**src/rtl/mips_ctrl_pkg.sv**
```systemverilog
// Shared encodings for the multicycle MIPS control FSM: opcodes, states and datapath select codes.
package mips_ctrl_pkg;

    localparam logic [5:0] OP_R   = 6'd0;
    localparam logic [5:0] OP_LW  = 6'd35;
    localparam logic [5:0] OP_SW  = 6'd43;
    localparam logic [5:0] OP_BEQ = 6'd4;
    localparam logic [5:0] OP_J   = 6'd2;

    typedef enum logic [3:0] {
        StIdle   = 4'd0,
        StFetch  = 4'd1,
        StDecode = 4'd2,
        StMemAdr = 4'd3,
        StMemRd  = 4'd4,
        StMemWb  = 4'd5,
        StMemWr  = 4'd6,
        StExec   = 4'd7,
        StRwb    = 4'd8,
        StBeq    = 4'd9,
        StJump   = 4'd10
    } state_e;

    localparam logic [1:0] ALUOP_ADD   = 2'b00;
    localparam logic [1:0] ALUOP_SUB   = 2'b01;
    localparam logic [1:0] ALUOP_FUNCT = 2'b10;

    localparam logic [1:0] SRCB_REG      = 2'b00;
    localparam logic [1:0] SRCB_FOUR     = 2'b01;
    localparam logic [1:0] SRCB_IMM      = 2'b10;
    localparam logic [1:0] SRCB_IMM_SHL2 = 2'b11;

    localparam logic [1:0] PCSRC_ALU    = 2'b00;
    localparam logic [1:0] PCSRC_ALUOUT = 2'b01;
    localparam logic [1:0] PCSRC_JUMP   = 2'b10;

    // States that stall on mem_ready and are guarded by the wait timer.
    function automatic logic is_wait_state(state_e s);
        return (s == StFetch) || (s == StMemRd) || (s == StMemWr);
    endfunction

endpackage

```
**src/rtl/mc_wait_timer.sv**
```systemverilog
// Memory wait counter: counts stalled cycles and flags expiry on the WAIT_MAX-th stalled cycle.
module mc_wait_timer #(
    parameter int unsigned WAIT_MAX = 15
) (
    input  logic clk,
    input  logic rst_n,
    input  logic clear,
    input  logic tick,
    output logic expired
);

    localparam logic [7:0] LAST_CNT = 8'(WAIT_MAX - 1);

    logic [7:0] cnt_q, cnt_d;

    always_comb begin
        cnt_d = cnt_q;
        if (clear) begin
            cnt_d = '0;
        end else if (tick) begin
            cnt_d = cnt_q + 8'd1;
        end
    end

    always_ff @(posedge clk or negedge rst_n) begin
        if (!rst_n) begin
            cnt_q <= '0;
        end else begin
            cnt_q <= cnt_d;
        end
    end

    assign expired = tick && (cnt_q == LAST_CNT);

endmodule

```
**src/rtl/multicycle_control.sv**
```systemverilog
// Multicycle MIPS control FSM with memory wait timeout.
// Define MULTICYCLE_JUMP_EN to decode opcode 2 as a jump.
module multicycle_control
    import mips_ctrl_pkg::*;
#(
    parameter int unsigned WAIT_MAX = 15
) (
    input  logic       clk,
    input  logic       rst_n,
    input  logic [5:0] Opcode,
    input  logic       mem_ready,
    output logic       PCWrite,
    output logic       PCWriteCond,
    output logic       IorD,
    output logic       MemRead,
    output logic       MemWrite,
    output logic       IRWrite,
    output logic       MemtoReg,
    output logic       RegDst,
    output logic       RegWrite,
    output logic       ALUSrcA,
    output logic [1:0] ALUSrcB,
    output logic [1:0] ALUOp,
    output logic [1:0] PCSource,
    output logic       insn_done,
    output logic       illegal_op,
    output logic       mem_timeout,
    output logic [3:0] state
);

    state_e state_q, state_d;
    logic   wait_tick;
    logic   wait_clear;
    logic   wait_expired;

    assign wait_tick  = is_wait_state(state_q) && !mem_ready;
    // Any state change restarts the count, so every wait state is entered with zero.
    assign wait_clear = (state_d != state_q);

    mc_wait_timer #(
        .WAIT_MAX (WAIT_MAX)
    ) u_wait_timer (
        .clk     (clk),
        .rst_n   (rst_n),
        .clear   (wait_clear),
        .tick    (wait_tick),
        .expired (wait_expired)
    );

    always_comb begin
        state_d    = state_q;
        illegal_op = 1'b0;
        unique case (state_q)
            StIdle:  state_d = StFetch;
            StFetch: begin
                if (mem_ready) begin
                    state_d = StDecode;
                end else if (wait_expired) begin
                    state_d = StIdle;
                end
            end
            StDecode: begin
                case (Opcode)
                    OP_R:         state_d = StExec;
                    OP_LW, OP_SW: state_d = StMemAdr;
                    OP_BEQ:       state_d = StBeq;
`ifdef MULTICYCLE_JUMP_EN
                    OP_J:         state_d = StJump;
`endif
                    default: begin
                        state_d    = StFetch;
                        illegal_op = 1'b1;
                    end
                endcase
            end
            StMemAdr: begin
                if (Opcode == OP_LW) begin
                    state_d = StMemRd;
                end else if (Opcode == OP_SW) begin
                    state_d = StMemWr;
                end else begin
                    state_d = StFetch;
                end
            end
            StMemRd: begin
                if (mem_ready) begin
                    state_d = StMemWb;
                end else if (wait_expired) begin
                    state_d = StIdle;
                end
            end
            StMemWr: begin
                if (mem_ready) begin
                    state_d = StFetch;
                end else if (wait_expired) begin
                    state_d = StIdle;
                end
            end
            StMemWb: state_d = StFetch;
            StExec:  state_d = StRwb;
            StRwb:   state_d = StFetch;
            StBeq:   state_d = StFetch;
`ifdef MULTICYCLE_JUMP_EN
            StJump:  state_d = StFetch;
`endif
            default: state_d = StIdle;
        endcase
    end

    always_ff @(posedge clk or negedge rst_n) begin
        if (!rst_n) begin
            state_q <= StIdle;
        end else begin
            state_q <= state_d;
        end
    end

    // Moore decode; only the FETCH strobes and the MEMWR completion follow mem_ready.
    always_comb begin
        PCWrite     = 1'b0;
        PCWriteCond = 1'b0;
        IorD        = 1'b0;
        MemRead     = 1'b0;
        MemWrite    = 1'b0;
        IRWrite     = 1'b0;
        MemtoReg    = 1'b0;
        RegDst      = 1'b0;
        RegWrite    = 1'b0;
        ALUSrcA     = 1'b0;
        ALUSrcB     = SRCB_REG;
        ALUOp       = ALUOP_ADD;
        PCSource    = PCSRC_ALU;
        insn_done   = 1'b0;
        unique case (state_q)
            StFetch: begin
                MemRead = 1'b1;
                ALUSrcB = SRCB_FOUR;
                IRWrite = mem_ready;
                PCWrite = mem_ready;
            end
            StDecode: ALUSrcB = SRCB_IMM_SHL2;
            StMemAdr: begin
                ALUSrcA = 1'b1;
                ALUSrcB = SRCB_IMM;
            end
            StMemRd: begin
                IorD    = 1'b1;
                MemRead = 1'b1;
            end
            StMemWb: begin
                MemtoReg  = 1'b1;
                RegWrite  = 1'b1;
                insn_done = 1'b1;
            end
            StMemWr: begin
                IorD      = 1'b1;
                MemWrite  = 1'b1;
                insn_done = mem_ready;
            end
            StExec: begin
                ALUSrcA = 1'b1;
                ALUOp   = ALUOP_FUNCT;
            end
            StRwb: begin
                RegDst    = 1'b1;
                RegWrite  = 1'b1;
                insn_done = 1'b1;
            end
            StBeq: begin
                ALUSrcA     = 1'b1;
                ALUOp       = ALUOP_SUB;
                PCWriteCond = 1'b1;
                PCSource    = PCSRC_ALUOUT;
                insn_done   = 1'b1;
            end
`ifdef MULTICYCLE_JUMP_EN
            StJump: begin
                PCWrite   = 1'b1;
                PCSource  = PCSRC_JUMP;
                insn_done = 1'b1;
            end
`endif
            default: ;
        endcase
    end

    assign mem_timeout = wait_expired;
    assign state       = state_q;

endmodule

```
**config.mk**
```make
export PLATFORM = ihp-sg13g2
export DESIGN_NAME = multicycle_control
export DESIGN_NICKNAME = d
export VERILOG_FILES = /design/src/rtl/mips_ctrl_pkg.sv /design/src/rtl/mc_wait_timer.sv /design/src/rtl/multicycle_control.sv
export SDC_FILE = /design/constraint.sdc
export NUM_CORES = 1
export LEC_CHECK = 0
export BUFFER_PORTS_ARGS = -buffer_cell sg13g2_buf_2
export CELL_PAD_IN_SITES_DETAIL_PLACEMENT = 0
export CELL_PAD_IN_SITES_GLOBAL_PLACEMENT = 1
export CORE_MARGIN = 20
export CORE_UTILIZATION = 42
export DETAILED_ROUTE_END_ITERATION = 6
export PLACE_DENSITY_LB_ADDON = 0.1
export SKIP_LAST_GASP = 1
export SYNTH_ARGS = -nofsm -noshare
export SYNTH_HDL_FRONTEND = slang
export SYNTH_SLANG_ARGS = --single-unit
```
**constraint.sdc**
```tcl
create_clock -name clk -period 2 [get_ports clk]
set_input_delay 0.2 -clock clk [delete_from_list [all_inputs] [get_ports clk]]
set_output_delay 0.2 -clock clk [all_outputs]
set_load 0.03 [all_outputs]
```
Word level (Yosys, flattened, before mapping) --
Index checks and enable logic that the tools add are counted.
Storage, ports and cells: bits in registers 12, output and inout port bits 23
Cells by class: add/sub/neg operators 1, multiplexer cells 25, reduce and logical (&&, ||, !) cells 16, equality and inequality tests 14
Operator list (count):
- 4-bit case mux with 7 select lines | 1
- 4-bit by 3-bit == test with 1-bit output, second input constant | 4
- 4-bit two-way mux | 4
- 8-bit two-way mux | 2
- 6-bit == test, second input constant | 2
- 1-bit two-way mux | 12
- 4-bit case mux with 3 select lines | 1
- 8-bit by 1-bit adder with 8-bit output, second input constant | 1
- 4-bit by 2-bit == test with 1-bit output, second input constant | 2
- 4-bit == test, second input constant | 2
- 8-bit by 4-bit == test with 1-bit output, second input constant | 1
- 2-bit OR reduction | 4
- 4-bit OR reduction | 2
- 6-bit by 3-bit == test with 1-bit output, second input constant | 1
- 6-bit zero test | 1
- 3-bit two-way mux | 2
- 2-bit case mux with 3 select lines | 1
- 3-bit OR reduction | 2
- 4-bit by 1-bit == test with 1-bit output, second input constant | 1
- 4-bit zero test | 1
- 4-bit inequality test | 1
- 2-bit case mux with 2 select lines | 1
- 1-bit logical AND | 2
- 1-bit logical OR | 2
- other kinds (3) | 3

Depth between registers and ports, before layout --
Gate-level depths: netlist (run 1).
word-level depth 10, mapped depth 7, gate-level depth less buffers 5

Modules after synthesis --
Synthesis (run 1) repeated with hierarchy kept, for this count alone.
Second synthesis, totals: cell total of the unflattened synthesis 124, area total of the unflattened synthesis 1683.6 µm²
By module, submodules not included:
- multicycle_control | seq. area each 196.0 µm², area an instance 967.0 µm², instances 1, cells an instance 85
- mc_wait_timer | seq. area each 391.9 µm², area an instance 716.7 µm², instances 1, cells an instance 39

Least setup slack after synthesis (run 1) --
Ideal clock, no wire load.
path kind register to output, start reg state_q[0], in the netlist state[0], end out ALUOp[0], data arrival time 1.069 ns, required time 1.800 ns, path slack 0.731 ns, stages on the path, launching flop included 4, cells stage by stage dfrbpq_1 nand2b_1 nor3_1 buf_1
On the way: cells in the longest elaborated chain, start to end 2, elaborated cells between the ends (all ways) 3
Ends and longest elaborated chain:
- from (decl) | RTL line multicycle_control.sv:31 | state_e state_q, state_d;
- from (signal assigned) | RTL line multicycle_control.sv:112 | state_q <= StIdle;
- from (signal assigned) | RTL line multicycle_control.sv:114 | state_q <= state_d;
- 4-bit == test / 4-bit by 3-bit == test with 1-bit output (equally long branches) | RTL line multicycle_control.sv:134 | unique case (state_q)
- 2-bit case mux with 2 select lines * | RTL line multicycle_control.sv:134
- to (decl) | RTL line multicycle_control.sv:23 | output logic [1:0] ALUOp,
Mark *: on every way between the ends. The rest lies on a longest branch, timed or not.

Worst setup path after layout (run 1) --
start reg u_wait_timer.cnt_q[6], end reg u_wait_timer.cnt_q[5]
On the way: cells in the longest elaborated chain, start to end 7, elaborated cells between the ends (all ways) 10
Ends and longest elaborated chain:
- from (decl) | RTL line mc_wait_timer.sv:14 | logic [7:0] cnt_q, cnt_d;
- from (signal assigned) | RTL line mc_wait_timer.sv:29 | cnt_q <= cnt_d;
- 8-bit by 4-bit == test with 1-bit output * | RTL line mc_wait_timer.sv:33 | assign expired = tick && (cnt_q == LAST_CNT);
- 1-bit logical AND * | RTL line mc_wait_timer.sv:33
- 4-bit two-way mux * | RTL line multicycle_control.sv:58, multicycle_control.sv:88, multicycle_control.sv:95
- 4-bit two-way mux, on equally long branches | RTL line multicycle_control.sv:56, multicycle_control.sv:86, multicycle_control.sv:93
- 4-bit case mux with 7 select lines * | RTL line multicycle_control.sv:53 | unique case (state_q)
- 4-bit inequality test * | RTL line multicycle_control.sv:38 | assign wait_clear = (state_d != state_q);
- 8-bit two-way mux * | RTL line mc_wait_timer.sv:18 | if (clear) begin
- via u_wait_timer.cnt_d[5] | RTL line mc_wait_timer.sv:14
The timed path passes the listed nets; every way through them passes the cells marked *. A chain may end at the register's enable or synchronous reset.

==> flow_summary.yaml, run 1 <==
timing:
  slew_headroom_pct: 77.3
  setup_viol: 0
  hold_violations: 0
  setup_ws_ns: 0.451
  fin_setup_tns_ns: 0
  period_needed_ns: 1.55
  tightest_slew_ns: 0.570
  fmax_mhz: 646
  rsz0062_at_grt: "no"
  fin_crit_sh_pct: 77.4
  drv_fanout: 0
  finalMaxSlewViolations: 0
  clock_skew_ns: 0.00775
clock_network:
  clk_latency_ns: 0.17
  path_clk_slew_ns: 0.07
  cts_tree: "done"
  postCtsSetupBuffers: 0
  numCtsBuffers: 3
  clk_path_buf_depth: 2
  htreeDepth: 1
  cts_resized: 0
  clkSinkCount: 12
  clock-root-buffer: "buf_2"
  holdBufCountCts: 0
synth:
  synth_common_cells: "dfrbpq_1 (12), nor2_1 (12), nor4_1 (10)"
  synth_top_area_share_pct: 34.7
  yosysUniqueCellTypes: 32
  yosysWarnings: 1
  yosys-top-cells-area: "dfrbpq_1 (35%), nor4_1 (6.4%), nor2_1 (5.1%), nor2b_1 (4.3%), xor2_1 (4.3%)"
  yosys.area.top_type: "dfrbpq_1"
  syn-cell-area_um2: 1700
  syn_avg_cell_area_um2: 13.6
  yosysSeqAreaShare_pct: 34.7
  syn_nets: 134
  ys_seq_elements: 12
  synth_ff_type: "dfrbpq_1"
  syn_inst: 125
routing:
  drt_iter0_drc: 41
  routedWlPerCell_um: 24.4
  finalWirelength_mm: 3.78
  wl_metal3_mm: 1.75
  metal2_length_mm: 1.97
  num_vias: 948
  avgViaCountPerCell: 6.12
  drtAntennaViolNets: 0
  remaining_drc_errors: 0
  dr.pass1.iters: 4
  wl_metal4_um: 42
final_layout:
  diodes: 0
  syn_to_final_growth_pct: 15.2
  stdcell_count: 155
  drive_above_1_share_pct: 25.2
  layout.nets: 166
die:
  initial_core_util_pct: 44.3
  boundaryPins: 32
  dieWidth_um: 104
  core_um2: 3830
  num_rows: 16
  taps: 0
  die_y_um: 104
  die_area_um2: 10700
power_and_ir_drop:
  p_leak_nw: 123
  p_per_area_nw_per_um2: 420
  ir_worst_vdd_v: 0.00212
  switching_share_pct: 36.7
  power.internal_w: 0.000519
  p_seq_share_pct: 48.1
  power_switching_w: 0.000301
  clockPowerShare_pct: 9.2
  combPwrFrac_pct: 42.7
worst_setup_path:
  cp.arrival_ns: 1.59
  critPathLaunchType: "flip-flop"
  critical_path_class: "reg2reg"
  critPathCaptureType: "flip-flop"
  required_ns: 2.04
  cp_max_fo: 8
placed_design:
  portBuffers: 30
  post-place-cells: 152
  gp_congestion: 0.514
  dp_hpwl_mm: 3.06
  pre_cts_ws_ns: 0.369
global_route:
  grt_antenna_before_repair: 0
  grt_overflow: 0
  grt_pass1_vias: 976
  grt_max_degree: 9
  grtUsageTotal_pct: 5.10
  grt_first_pass_wirelength_mm: 6.10
min_path:
  min_path_type: "in2async"
status:
  outcome: "finished clean"
flow_run:
  maxCapViolations: 0
-- worst max-delay path: stages (launching register included) --
cell      delay (ns)
dfrbpq_1        0.21
or4_1           0.21
or4_1           0.25
a221oi_1        0.51
nor4_1          0.16
nor2b_1         0.10
-- state kept, by name (all words and copies together), names as in the netlist --
| register | flops |
|---|---|
| u_wait_timer.cnt_q | 8 |
| state | 4 |
-- power by group through the flow --
stage               clock network (W)  registers (W)  logic, W
floorplan                           0       0.000404  0.000243
global placement                    0       0.000400  0.000351
detailed placement                  0       0.000400  0.000352
CTS                         0.0000786       0.000393  0.000352
global route                0.0000860       0.000396  0.000382
finish                      0.0000757       0.000395  0.000350
-- metrics by stage --
stage	cell area [um2]	power [W]	utilization (%)	hold WS, ns
2_1_floorplan	1700	0.000647	-	0.297
3_3_place_gp	1930	0.000752	50.3	0.368
3_5_place_dp	1930	0.000751	50.3	0.372
4_1_cts	1950	0.000824	51.0	0.248
5_1_grt	1950	0.000864	51.0	0.241
6_report	1950	0.000821	51.0	0.252
-- cell type report --
cell class / count / area (um2)
fillers: 243 / 1880
clock buffers: 3 / 27.2
tie cells: 1 / 7.26
multi-input cells: 96 / 978
repair buffers: 36 / 316
inverters: 7 / 38.1
flip-flops and latches: 12 / 588
-- final timing paths --
check	startpoint	to	slack [ns]	cells after the start
hold / removal	rst_n	u_wait_timer.cnt_q[3]$_DFF_PN0_	0.25	1
setup / recovery	u_wait_timer.cnt_q[6]$_DFF_PN0_	u_wait_timer.cnt_q[5]$_DFF_PN0_	0.45	5
setup reg to reg	u_wait_timer.cnt_q[6]$_DFF_PN0_	u_wait_timer.cnt_q[5]$_DFF_PN0_	0.45	5
hold reg to reg	state[3]$_DFF_PN0_	state[0]$_DFF_PN0_	0.39	2
min in group clk	Opcode[2]	state[3]$_DFF_PN0_	0.32	5
max in group asynchronous	rst_n	u_wait_timer.cnt_q[5]$_DFF_PN0_	1.48	2
-- cell families after synthesis --
kind of cell    after synthesis  synth area share (%)
other cells                   1                 0.428
buf+inv                      16                  7.27
flops                        12                  34.7
compound gates               11                  7.16
xor+xnor                      8                  6.85
simple gates                 77                  43.6
-- routing by layer --
layer   part of all wire [%]  GRT usage (%)  vias up
Metal5                  0.50              0        -
Metal2                    52           12.6      432
Metal1                     -              -      498
Metal3                    46           8.34       16
Metal4                   1.1              0        2
-- cells in the final DEF, fill, tap and decap left out, types with 2 or more instances in the layout --
cell      count
nor2b_1       8
or2_1         3
buf_1         6
a21oi_2       2
a21oi_1       5
nand4_1       4
dfrbpq_1     12
and2_1        5
nor2_1       12
buf_2        33
xor2_1        5
xnor2_1       3
nor3_1        7
nand2b_1      4
inv_1         7
nand3b_1      2
nand3_1       5
nor4_1       10
nand2_1       9
or4_1         2
Note: power is estimated with default switching activity, not from simulation.
==> run 2, diff against run 1 <==
--- a/config.mk
+++ b/config.mk
@@ -9,7 +9,7 @@
 export CELL_PAD_IN_SITES_DETAIL_PLACEMENT = 0
 export CELL_PAD_IN_SITES_GLOBAL_PLACEMENT = 1
 export CORE_MARGIN = 20
-export CORE_UTILIZATION = 42
+export CORE_UTILIZATION = 35
 export DETAILED_ROUTE_END_ITERATION = 6
 export PLACE_DENSITY_LB_ADDON = 0.1
 export SKIP_LAST_GASP = 1
==> constraint.sdc (replaced) <==
create_clock -name clk -period 1.36 [get_ports clk]
set_input_delay 0.136 -clock clk [delete_from_list [all_inputs] [get_ports clk]]
set_output_delay 0.136 -clock clk [all_outputs]
set_load 0.03 [all_outputs]
==> run 2 against run 1 <==
Effect of this change: design area increased by 3.8%; die area increased by 12%; combinational power increased by 59%; cell count increased by 5.8%; utilization decreased by 5.3 points; critical path depth increased by 1; critical path type is now reg2out; critical endpoint is now ALUSrcA.
==> flow_summary.yaml, run 2 (synthesized netlist as in run 1, its figures left out) <==
worst_setup_path:
  critPathLaunchType: "flip-flop"
  startpoint: "state[1]$_DFF_PN0_"
  required_ns: 1.22
  critPathCaptureType: "output port"
  cp_max_fo: 8
  critical_path_class: "reg2out"
  cp.arrival_ns: 1.10
  reg2reg_from: "state[1]$_DFF_PN0_"
power_and_ir_drop:
  p_per_area_nw_per_um2: 613
  ir_worst_vdd_v: 0.00951
  p_leak_nw: 156
final_layout:
  diodes: 0
  syn_to_final_growth_pct: 19.6
  largest_reg_flops: 8
  mostFrequentLayoutCell: "buf_2"
  layout.nets: 175
  drive_above_1_share_pct: 25.0
  final_core_util_pct: 45.7
  nFillCells: 301
  regMostFlops: "u_wait_timer.cnt_q"
  layout_common_cells: "buf_2 (34), buf_1 (13), nor2_1 (12), dfrbpq_1 (12), nor4_1 (10)"
die:
  boundaryPins: 32
  die_y_um: 110
  initial_core_util_pct: 38.2
  taps: 0
  dieWidth_um: 110
  die_area_um2: 12000
  core_um2: 4440
  num_rows: 17
routing:
  num_vias: 951
  dr.pass1.iters: 3
  routedWlPerCell_um: 23.6
  finalWirelength_mm: 3.87
  wl_metal4_um: 18
  drt_iter0_drc: 50
  wl_metal3_mm: 1.78
  drtAntennaViolNets: 0
  metal2_length_mm: 2.08
  remaining_drc_errors: 0
  avgViaCountPerCell: 5.80
timing:
  clock_skew_ns: 0.00397
  fmax_mhz: 812
  rsz0062_at_grt: "no"
  fin_setup_tns_ns: 0
  period_needed_ns: 1.23
  slew_headroom_pct: 89.5
  finalMaxSlewViolations: 0
  hold_violations: 0
  drv_fanout: 0
  setup_viol: 0
  tightest_slew_ns: 0.263
  fin_crit_sh_pct: 90.5
flow_run:
  maxCapViolations: 0
clock_network:
  path_clk_slew_ns: 0.06
  clk_latency_ns: 0.16
  holdBufCountCts: 0
  htreeDepth: 1
  clock-root-buffer: "buf_2"
  cts_tree: "done"
  numCtsBuffers: 3
  clkSinkCount: 12
  clk_path_buf_depth: 2
status:
  outcome: "finished clean"
global_route:
  grtUsageTotal_pct: 4.61
  grt_first_pass_wirelength_mm: 6.29
  grt_antenna_before_repair: 0
  grt_overflow: 0
  grt_pass1_vias: 1011
  grt_max_degree: 9
placed_design:
  gp_congestion: 0.519
  portBuffers: 30
  dp_hpwl_mm: 3.18
min_path:
  min_path_type: "in2async"
run 2: cell count changes in the layout (fill, tap and decap cells not counted), sizes merged:
cell	before	now
buf	39	48
run 2: critical path: stages (launching register included):
cell and delay (ns):
dfrbpq_1 0.21, buf_1 0.15, inv_1 0.12, nand3_1 0.15, buf_1 0.10, a21oi_1 0.08, buf_2 0.13
run 2: metal layers:
metal   global-route usage (%)  part of all wire [%]  vias up
Metal5                       0                     0        -
Metal3                    7.86                    46        6
Metal4                       0                  0.47        0
Metal2                    10.9                    54      427
Metal1                       -                     -      518
run 2: layout make-up:
| cell class | count | area, um2 | area share (%) |
|---|---|---|---|
| inverters | 7 | 38.1 | 1.88 |
| tie cells | 1 | 7.26 | 0.358 |
| repair buffers | 45 | 390 | 19.2 |
| clock buffers | 3 | 27.2 | 1.34 |
| multi-input cells | 96 | 978 | 48.2 |
| flip-flops and latches | 12 | 588 | 29.0 |
run 2: what timing repair did:
| action | in CTS | in global routing |
|---|---|---|
| gates resized for setup | 0 | 1 |
| endpoints found under the setup margin | 0 | 7 |
| setup buffers | 0 | 2 |
run 2: path summary, 6_finish.rpt:
path / to / slack [ns] / depth (start not counted)
max: ALUSrcA / 0.13 / 6
min: u_wait_timer.cnt_q[1]$_DFF_PN0_ / 0.19 / 1
max reg2reg: u_wait_timer.cnt_q[4]$_DFF_PN0_ / 0.14 / 6
min reg2reg: u_wait_timer.cnt_q[7]$_DFF_PN0_ / 0.42 / 3
max in group asynchronous: u_wait_timer.cnt_q[4]$_DFF_PN0_ / 0.91 / 2
min in group clk: state[3]$_DFF_PN0_ / 0.26 / 5
run 2: report_power, final:
part	switching, W	internal [W]
clock	0.0000656	0.0000441
combinational	0.000348	0.000210
sequential	0.0000378	0.000538
run 2: metrics by stage:
step	power [W]	setup slack (ns)	cell area [um2]	hold WS [ns]	instances
after global placement	0.00114	0.136	1980	0.371	159
after detailed placement	0.00114	0.124	1980	0.365	159
after CTS	0.00125	0.109	2010	0.188	162
after floorplan	0.000952	0.155	1700	0.233	125
final	0.00124	0.129	2030	0.187	164
after global routing	0.00132	0.0103	2030	0.188	164
==> run 3, diff against run 2 <==
--- a/config.mk
+++ b/config.mk
@@ -5,12 +5,13 @@
 export SDC_FILE = /design/constraint.sdc
 export NUM_CORES = 1
 export LEC_CHECK = 0
-export BUFFER_PORTS_ARGS = -buffer_cell sg13g2_buf_2
+export BUFFER_PORTS_ARGS = -buffer_cell sg13g2_buf_4
 export CELL_PAD_IN_SITES_DETAIL_PLACEMENT = 0
 export CELL_PAD_IN_SITES_GLOBAL_PLACEMENT = 1
 export CORE_MARGIN = 20
 export CORE_UTILIZATION = 35
 export DETAILED_ROUTE_END_ITERATION = 6
+export GPL_ROUTABILITY_DRIVEN = 0
 export PLACE_DENSITY_LB_ADDON = 0.1
 export SKIP_LAST_GASP = 1
 export SYNTH_ARGS = -nofsm -noshare
==> run 3 against run 2 <==
Effect of this change: first-iteration DRC count is 58% higher; critical path depth stayed put; largest cell class unchanged; combinational power is 8.4% higher; critical path type unchanged; worst setup slack worse by 0.019 ns; sequential power is 0.7% higher; count of clock-buffer cells in the layout stayed put; utilization is 3.6 points higher; via count is 1.3% higher; clock skew is 0.0032 ns lower.
==> flow_summary.yaml, run 3 (synthesized netlist as in run 1, its figures left out) <==
status:
  outcome: "finished clean"
global_route:
  grt_first_pass_wirelength_mm: 6.51
  grt_pass1_vias: 1017
  grtUsageTotal_pct: 4.76
  grt_max_degree: 9
  grt_overflow: 0
  grt_antenna_before_repair: 0
power_and_ir_drop:
  p_leak_nw: 151
  finalPower_w: 0.00130
  p_per_area_nw_per_um2: 593
  ir_worst_vdd_v: 0.00426
routing:
  finalWirelength_mm: 3.98
  dr.pass1.iters: 4
  remaining_drc_errors: 0
  drtAntennaViolNets: 0
  drt_iter0_drc: 79
  routedWlPerCell_um: 24.4
  num_vias: 963
  avgViaCountPerCell: 5.91
final_layout:
  mostFrequentLayoutCell: "buf_4"
  regMostFlops: "u_wait_timer.cnt_q"
  layout_common_cells: "buf_4 (30), nor2_1 (12), buf_1 (12), dfrbpq_1 (12), nor4_1 (10)"
  nFillCells: 279
  final_core_util_pct: 49.2
  syn_to_final_growth_pct: 28.9
  stdcell_count: 163
  largest_reg_flops: 8
  diodes: 0
  drive_above_1_share_pct: 25.8
  layout.nets: 174
worst_setup_path:
  cp_max_fo: 7
  required_ns: 1.22
  critical_path_class: "reg2out"
  critPathCaptureType: "output port"
  cp.arrival_ns: 1.11
  critPathLaunchType: "flip-flop"
die:
  die_area_um2: 12000
  taps: 0
  dieWidth_um: 110
  num_rows: 17
  core_um2: 4440
  initial_core_util_pct: 38.2
  boundaryPins: 32
  die_y_um: 110
timing:
  rsz0062_at_grt: "yes"
  fin_setup_tns_ns: 0
  setup_ws_ns: 0.110
  fin_crit_sh_pct: 91.9
  period_needed_ns: 1.25
  finalMaxSlewViolations: 0
  hold_violations: 0
  fmax_mhz: 800
  tightest_slew_ns: 0.298
  setup_viol: 0
  clock_skew_ns: 0.000807
  drv_fanout: 0
  slew_headroom_pct: 88.1
placed_design:
  post-place-cells: 158
  dp_hpwl_mm: 3.25
  portBuffers: 30
  pre_cts_ws_ns: 0.0714
clock_network:
  holdBufCountCts: 0
  clk_latency_ns: 0.16
  clock-root-buffer: "buf_2"
  clkSinkCount: 12
  htreeDepth: 1
  numCtsBuffers: 3
  cts_tree: "done"
  clk_path_buf_depth: 2
  path_clk_slew_ns: 0.06
min_path:
  min_path_type: "in2async"
flow_run:
  maxCapViolations: 0
==> run 3: cell count changes in the layout (fill, tap and decap cells not counted), sizes merged <==
| cell | change |
|---|---|
| buf | -1 |
==> run 3: routing by layer <==
metal	vias up	global-route usage [%]	routed length (um)
Metal1	514	-	-
Metal2	437	11.8	2150
Metal3	12	7.71	1800
Metal4	0	0	36
Metal5	-	0	0
==> run 3: final cells by class <==
class                           count  area [um2]  share of cell area [%]
Clock buffer                        3        27.2                    1.24
Inverter                            7        38.1                    1.74
Tie cell                            1        7.26                   0.332
Sequential cell                    12         588                    26.9
Timing Repair Buffer               44         541                    24.7
Multi-Input combinational cell     96         985                    45.1
==> run 3: through the flow <==
step / area, um2 / hold WS [ns]
2_1_floorplan: 1700 / 0.233
3_3_place_gp: 2140 / 0.332
3_5_place_dp: 2140 / 0.332
4_1_cts: 2160 / 0.154
5_1_grt: 2190 / 0.139
6_report: 2190 / 0.159
==> run 3: final timing paths <==
check	startpoint	endpoint	slack, ns	cells past startpoint
worst max register to register	u_wait_timer.cnt_q[6]$_DFF_PN0_	u_wait_timer.cnt_q[3]$_DFF_PN0_	0.11	6
worst min-delay path	rst_n	u_wait_timer.cnt_q[0]$_DFF_PN0_	0.16	1
min in group clk	Opcode[2]	state[3]$_DFF_PN0_	0.25	5
worst min register to register	state[2]$_DFF_PN0_	state[3]$_DFF_PN0_	0.41	2
worst max-delay path	state[1]$_DFF_PN0_	ALUSrcA	0.11	6
max in group asynchronous	rst_n	u_wait_timer.cnt_q[6]$_DFF_PN0_	0.92	2
==> run 3: critical path, cell delays in order, from the launching register on <==
cell	delay, ns
dfrbpq_1	0.22
buf_1	0.14
inv_1	0.11
nand3_1	0.15
buf_1	0.11
a21oi_1	0.09
buf_4	0.13
==> run 3: repair_timing <==
action,4_1_cts,5_1_grt
endpoints found under the hold margin,0,0
setup buffers,0,2
resized for setup,0,2
setup endpoints to repair,0,10
==> run 3: power breakdown <==
part,total (W),internal (W),switching (W)
Clock,0.000112,0.0000441,0.0000676
Sequential,0.000580,0.000538,0.0000425
Combinational,0.000605,0.000257,0.000348
Total,0.00130,0.000838,0.000459
